===== src/rtl/bitmap_bbox_scan_if.sv =====
// Start/busy/done handshake and result bus between the symbol-extraction
// buffer (master) and the bounding-box scanner (slave).
interface bitmap_bbox_scan_if #(
    parameter int COLS = 24,
    parameter int ROWS = 64
);
    localparam int CW = $clog2(COLS + 1);
    localparam int RW = $clog2(ROWS + 1);

    logic                 wren;
    logic [ROWS*COLS-1:0] bitmap;
    logic                 busy;
    logic                 done;
    logic [CW-1:0]        left_margin;
    logic [CW-1:0]        right_margin;
    logic [RW-1:0]        top_margin;
    logic [RW-1:0]        bottom_margin;
    logic                 empty;

    modport master (
        output wren, bitmap,
        input  busy, done, left_margin, right_margin, top_margin, bottom_margin, empty
    );

    modport slave (
        input  wren, bitmap,
        output busy, done, left_margin, right_margin, top_margin, bottom_margin, empty
    );
endinterface


===== src/rtl/bitmap_bbox_scan.sv =====
// Captures a COLS x ROWS symbol bitmap and scans it ROWS_PER_CYC rows per
// cycle to find the four empty margins used for glyph alignment.
//
// state  | meaning
// IDLE   | waiting for wren; results from the last scan held on the outputs
// SCAN   | consuming ROWS_PER_CYC rows of the shadow image per edge
// FINISH | registering margins/empty, pulsing done
module bitmap_bbox_scan #(
    parameter int COLS         = 24,
    parameter int ROWS         = 64,
    parameter int ROWS_PER_CYC = 1
) (
    input  logic              clk,
    input  logic              rst_n,
    bitmap_bbox_scan_if.slave bus
);
    localparam int CW = $clog2(COLS + 1);
    localparam int RW = $clog2(ROWS + 1);
    localparam int N  = ROWS / ROWS_PER_CYC;

    typedef enum logic [1:0] {IDLE, SCAN, FINISH} state_t;

    state_t               state;
    logic [ROWS*COLS-1:0] shadow;
    logic [COLS-1:0]      col_acc;
    logic                 found;
    logic [RW-1:0]        first_row;
    logic [RW-1:0]        last_row;
    logic [RW-1:0]        row_idx;
    logic [RW-1:0]        scan_cnt;

    logic                 busy_q;
    logic                 done_q;
    logic                 empty_q;
    logic [CW-1:0]        left_q;
    logic [CW-1:0]        right_q;
    logic [RW-1:0]        top_q;
    logic [RW-1:0]        bottom_q;

    logic [COLS-1:0]      blk_or;
    logic                 blk_any;
    logic [RW-1:0]        blk_first;
    logic [RW-1:0]        blk_last;
    logic [CW-1:0]        lz;
    logic [CW-1:0]        tz;

    // The shadow image shifts up each scan edge, so the current block is always its top rows.
    always_comb begin
        blk_or    = '0;
        blk_any   = 1'b0;
        blk_first = '0;
        blk_last  = '0;
        for (int k = 0; k < ROWS_PER_CYC; k++) begin
            blk_or = blk_or | shadow[(ROWS-k)*COLS-1 -: COLS];
            if (|shadow[(ROWS-k)*COLS-1 -: COLS]) begin
                if (!blk_any) begin
                    blk_first = row_idx + RW'(k);
                end
                blk_any  = 1'b1;
                blk_last = row_idx + RW'(k);
            end
        end
    end

    // Column c lives at bit COLS-1-c: leading zeros give the left margin.
    always_comb begin
        lz = CW'(COLS);
        tz = CW'(COLS);
        for (int i = 0; i < COLS; i++) begin
            if (col_acc[i]) lz = CW'(COLS - 1 - i);
        end
        for (int i = COLS - 1; i >= 0; i--) begin
            if (col_acc[i]) tz = CW'(i);
        end
    end

    always_ff @(posedge clk or negedge rst_n) begin
        if (!rst_n) begin
            state     <= IDLE;
            shadow    <= '0;
            col_acc   <= '0;
            found     <= 1'b0;
            first_row <= '0;
            last_row  <= '0;
            row_idx   <= '0;
            scan_cnt  <= '0;
            busy_q    <= 1'b0;
            done_q    <= 1'b0;
            empty_q   <= 1'b0;
            left_q    <= '0;
            right_q   <= '0;
            top_q     <= '0;
            bottom_q  <= '0;
        end else begin
            done_q <= 1'b0;
            case (state)
                IDLE: begin
                    if (bus.wren) begin
                        shadow    <= bus.bitmap;
                        col_acc   <= '0;
                        found     <= 1'b0;
                        first_row <= '0;
                        last_row  <= '0;
                        row_idx   <= '0;
                        scan_cnt  <= RW'(N - 1);
                        busy_q    <= 1'b1;
                        state     <= SCAN;
                    end
                end
                SCAN: begin
                    shadow  <= shadow << (ROWS_PER_CYC * COLS);
                    col_acc <= col_acc | blk_or;
                    if (blk_any) begin
                        if (!found) first_row <= blk_first;
                        found    <= 1'b1;
                        last_row <= blk_last;
                    end
                    row_idx <= row_idx + RW'(ROWS_PER_CYC);
                    if (scan_cnt == '0) begin
                        state <= FINISH;
                    end else begin
                        scan_cnt <= scan_cnt - RW'(1);
                    end
                end
                FINISH: begin
                    if (found) begin
                        left_q   <= lz;
                        right_q  <= tz;
                        top_q    <= first_row;
                        bottom_q <= RW'(ROWS - 1) - last_row;
                        empty_q  <= 1'b0;
                    end else begin
                        left_q   <= CW'(COLS);
                        right_q  <= CW'(COLS);
                        top_q    <= RW'(ROWS);
                        bottom_q <= RW'(ROWS);
                        empty_q  <= 1'b1;
                    end
                    done_q <= 1'b1;
                    busy_q <= 1'b0;
                    state  <= IDLE;
                end
                default: state <= IDLE;
            endcase
        end
    end

    assign bus.busy          = busy_q;
    assign bus.done          = done_q;
    assign bus.empty         = empty_q;
    assign bus.left_margin   = left_q;
    assign bus.right_margin  = right_q;
    assign bus.top_margin    = top_q;
    assign bus.bottom_margin = bottom_q;
endmodule

===== src/flat_wrapper.sv =====
// flat-port wrapper written by rule: the top's interface ports become plain ports
module bitmap_bbox_scan_flat 
#(
    parameter int COLS         = 24,
    parameter int ROWS         = 64,
    parameter int ROWS_PER_CYC = 1
)
  (clk, rst_n, bus_wren, bus_bitmap, bus_busy, bus_done, bus_left_margin, bus_right_margin, bus_top_margin, bus_bottom_margin, bus_empty);
  bitmap_bbox_scan_if #(.COLS(COLS), .ROWS(ROWS)) bus_i ();
  input  logic clk;
  input  logic rst_n;
  input wire logic [$bits(bus_i.wren)-1:0] bus_wren;
  input wire logic [$bits(bus_i.bitmap)-1:0] bus_bitmap;
  output wire logic [$bits(bus_i.busy)-1:0] bus_busy;
  output wire logic [$bits(bus_i.done)-1:0] bus_done;
  output wire logic [$bits(bus_i.left_margin)-1:0] bus_left_margin;
  output wire logic [$bits(bus_i.right_margin)-1:0] bus_right_margin;
  output wire logic [$bits(bus_i.top_margin)-1:0] bus_top_margin;
  output wire logic [$bits(bus_i.bottom_margin)-1:0] bus_bottom_margin;
  output wire logic [$bits(bus_i.empty)-1:0] bus_empty;
  assign bus_i.wren = bus_wren;
  assign bus_i.bitmap = bus_bitmap;
  assign bus_busy = bus_i.busy;
  assign bus_done = bus_i.done;
  assign bus_left_margin = bus_i.left_margin;
  assign bus_right_margin = bus_i.right_margin;
  assign bus_top_margin = bus_i.top_margin;
  assign bus_bottom_margin = bus_i.bottom_margin;
  assign bus_empty = bus_i.empty;
  bitmap_bbox_scan #(.COLS(COLS), .ROWS(ROWS), .ROWS_PER_CYC(ROWS_PER_CYC)) u_core (.clk(clk), .rst_n(rst_n), .bus(bus_i));
endmodule

===== config.mk =====
export PLATFORM = asap7
export DESIGN_NAME = bitmap_bbox_scan_flat
export DESIGN_NICKNAME = d
export VERILOG_FILES = /design/src/rtl/bitmap_bbox_scan_if.sv /design/src/rtl/bitmap_bbox_scan.sv /design/src/flat_wrapper.sv
export SDC_FILE = /design/constraint.sdc
export NUM_CORES = 2
export LEC_CHECK = 0
export BUFFER_PORTS_ARGS = -buffer_cell BUFx2_ASAP7_75t_R
export CORE_AREA = 1 1 51.9 52.1
export CORNER = TC
export DETAILED_ROUTE_END_ITERATION = 16
export DIE_AREA = 0 0 52.9 53.1
export GPL_ROUTABILITY_DRIVEN = 0
export PLACE_DENSITY = 0.66
export SLEW_MARGIN = 15
export SYNTH_ARGS = -nofsm -noshare
export SYNTH_HDL_FRONTEND = slang
export SYNTH_SLANG_ARGS = --single-unit

===== constraint.sdc =====
# times in ps, capacitances in fF
create_clock -name clk -period 870 [get_ports clk]
set_input_delay 217.5 -clock clk [delete_from_list [all_inputs] [get_ports clk]]
set_output_delay 217.5 -clock clk [all_outputs]
set_load 5 [all_outputs]

==> flow_summary.ini <==
[detailed_routing]
m2Wirelength_um = 11800
vias = 88546
avgRoutedWirePerCell_um = 3.44
wirelength_um = 36300
route.m3.wl_um = 16700
drtIter0Drc = 3536
dr.max_layer_used = M6
vias_per_cell = 8.39
drt_pass1_iterations = 5
drc = 0
antenna_left = 0
dr_wl_m4_um = 5560

[setup_path]
slowest_stage = NAND2x2
start_kind = flop
path_buf_inv = 4
max_stage_delay_ps = 86
critical_path.max_fanout = 159
cp.arrival_ps = 705
cp_top_family = buffers and inverters
path_class = reg2reg
path_cells = INVx2 -> NAND2x2 -> BUFx6f -> BUFx24 -> BUFx24 -> NAND2x1 -> OA211x2 -> AOI21x1
critPathCaptureType = flop
required_ps = 947
crit_top_cell = BUFx24

[power]
combPwrFrac_pct = 46.4
total_power_w = 0.0126
p_seq_share_pct = 37.5
power.switching_w = 0.00473
power_density_nw_per_um2 = 8990
clkPwrFrac_pct = 16.0
switching_share_pct = 37.4
irDropWorstVdd_v = 0.00409
internal_power_w = 0.00790
cellLeakagePower_nw = 911

[sta]
setup_viol = 0
rsz0062_at_grt = no
skew_ps = 11.4
tightest_slew_ps = 442
hold_ws_ps = 56.3
slew_violations = 227
setup_tns_ps = 0
hold_viol_final = 0
slew_headroom_pct = -38.2
fmax_ghz = 1.59
fin_crit_ps = 628
finalCritPeriodShare_pct = 72.1
setup_ws_ps = 242

[yosys]
yosysMostFrequentCell = DFFASRHQNx1
synth_area_per_cell_um2 = 0.165
synth_area_leaders = DFFASRHQNx1 (52%), OA211x2 (15%), AOI21x1 (15%), NAND2x1 (11%), BUFx2 (3.5%)
synth_cell_types = 36
yosysTopAreaCellShare_pct = 51.5
synth-async-reset-ratio_pct = 100
synth_ff_type = DFFASRHQNx1
syn_area_um2 = 1190
synth.ff_latch_count = 1618
ys_top_cells_by_count = DFFASRHQNx1 (1618), NAND2x1 (1533), OA211x2 (1518)
synthesis.yosys.warnings = 1
synth_top_cell_by_area = DFFASRHQNx1
yosysSeqAreaShare_pct = 51.5
syn_inst = 7193

[global_routing]
grt_overflow = 0
grt_pass1_wl_um = 51000
track_usage_pct = 14.9
grt_max_degree = 218
first_global_vias = 76317

[floorplan]
initial_core_util_pct = 46.1
io_pins = 1566
die_x_um = 52.9
rows = 188
die-area_um2 = 2810
fp.dieH_um = 53.1
coreArea_um2 = 2580

[hold_path]
hp-class = reg2reg

[clocking]
postCtsSetupBuffers = 0
cts-htree-levels = 3
holdBufCountCts = 0
clock_sinks = 1618
clock_latency_ps = 106
cts_max_path_buffers = 3
clock-root-buffer = BUFx16f
cts_buffers = 91
cts_resized = 0
clk_pin_slew_worst_paths_ps = 16
cts_tree = built

[cells_and_area]
num-fill-cells = 13142
post-route-util_pct = 54.4
drive_above_1_share_pct = 34.6
final_nets = 11455
area_growth_pct = 18.0
diodes = 0

[place]
numPortBuffers = 1565
placement.setup.worst_slack_ps = 296
dp_hpwl_um = 27600

[job]
maxCapViolations = 0

[outcome]
failed_checks = slew limit
outcome = finished with violations
## registers in the layout, indices dropped and copies added, names as in the netlist
register / flops
u_core.bus.left_margin: 5
u_core.col_acc: 24
u_core.first_row: 7
u_core.scan_cnt: 7
u_core.bus.done: 1
u_core.bus.top_margin: 7
u_core.found: 1
u_core.last_row: 7
u_core.bus.empty: 1
u_core.bus.busy: 1
u_core.state: 2
u_core.row_idx: 7
u_core.bus.bottom_margin: 7
u_core.bus.right_margin: 5
u_core.shadow: 1536
## path summary, 6_finish.rpt
kind,start,endpoint,slack [ps],cells after the start
worst min-delay path,u_core.shadow[838],u_core.shadow[838],56,1
worst min register to register,u_core.shadow[838],u_core.shadow[838],56,1
min in group asynchronous,rst_n,u_core.shadow[492],110,1
max in group asynchronous,rst_n,u_core.shadow[1305],414,4
worst max-delay path,u_core.state[0],u_core.shadow[1217],242,8
worst max register to register,u_core.state[0],u_core.shadow[1217],242,8
## logic make-up after synthesis
logic type	Yosys count	synth area share, %
AO/OA/AOI/OAI	3173	31.1
XOR/XNOR	2	0.0282
buffers and inverters	768	5.35
flip-flops	1618	51.5
other	1	0.00367
AND/OR/NAND/NOR	1631	12.0
## cell usage in the layout, fill, tap and decap left out, types with 4 or more instances in the layout
cell type    count
AO32x1           5
BUFx3           57
INVx4            9
OA21x2          40
OAI22x1         10
AOI21x1       1517
OR3x1           14
AND3x1          25
AO22x1          24
NAND2x1       1533
BUFx24         100
BUFx2         1573
INVx1           72
AO21x1          25
TIEHIx1       1618
AND2x2           9
INVx3           16
BUFx6f          53
BUFx10          37
OR2x2            5
BUFx16f          9
NOR2x1          27
INVx6            4
OAI21x1         28
AND4x1          13
OA211x2       1518
INVx5            4
BUFx8           10
DFFASRHQNx1   1618
## final cells by class
class                      instances  area [um^2]  area share, %
timing repair buffer            1708          137           9.78
inverter                          73         3.21          0.228
tie                             1618         70.8           5.04
clock inverter                    37         3.79          0.270
multi-input combinational       4806          513           36.6
clock buffer                     131         45.9           3.27
sequential                      1618          613           43.7
tap                              566         16.5           1.18
## power groups by stage
stage / registers, W / logic (W) / clock network, W
floorplan: 0.00454 / 0.00535 / 0
global placement: 0.00477 / 0.00569 / 0
detailed placement: 0.00478 / 0.00577 / 0
CTS: 0.00473 / 0.00578 / 0.00202
global route: 0.00479 / 0.00611 / 0.00209
finish: 0.00474 / 0.00586 / 0.00202
## routing by layer
metal  up-vias  GRT usage (%)
M1       29525              -
M2       50446           33.9
M3        7371           27.9
M4        1184           6.90
M5          20           5.72
M6           0              0
M7           -              0
## worst register-to-register path: stages, from the launching register on
cell and delay [ps]:
DFFASRHQNx1 82, INVx2 27, NAND2x2 86, BUFx6f 79, BUFx24 48, BUFx24 80, NAND2x1 130, OA211x2 52
AOI21x1 15
## through the flow
stage | instance area [um^2] | std cells
2_1_floorplan | 1260 | 8810
3_3_place_gp | 1350 | 10375
3_5_place_dp | 1350 | 10375
4_1_cts | 1400 | 10543
5_1_grt | 1400 | 10557
6_report | 1400 | 10557
Power figures use the tool's default switching activity.
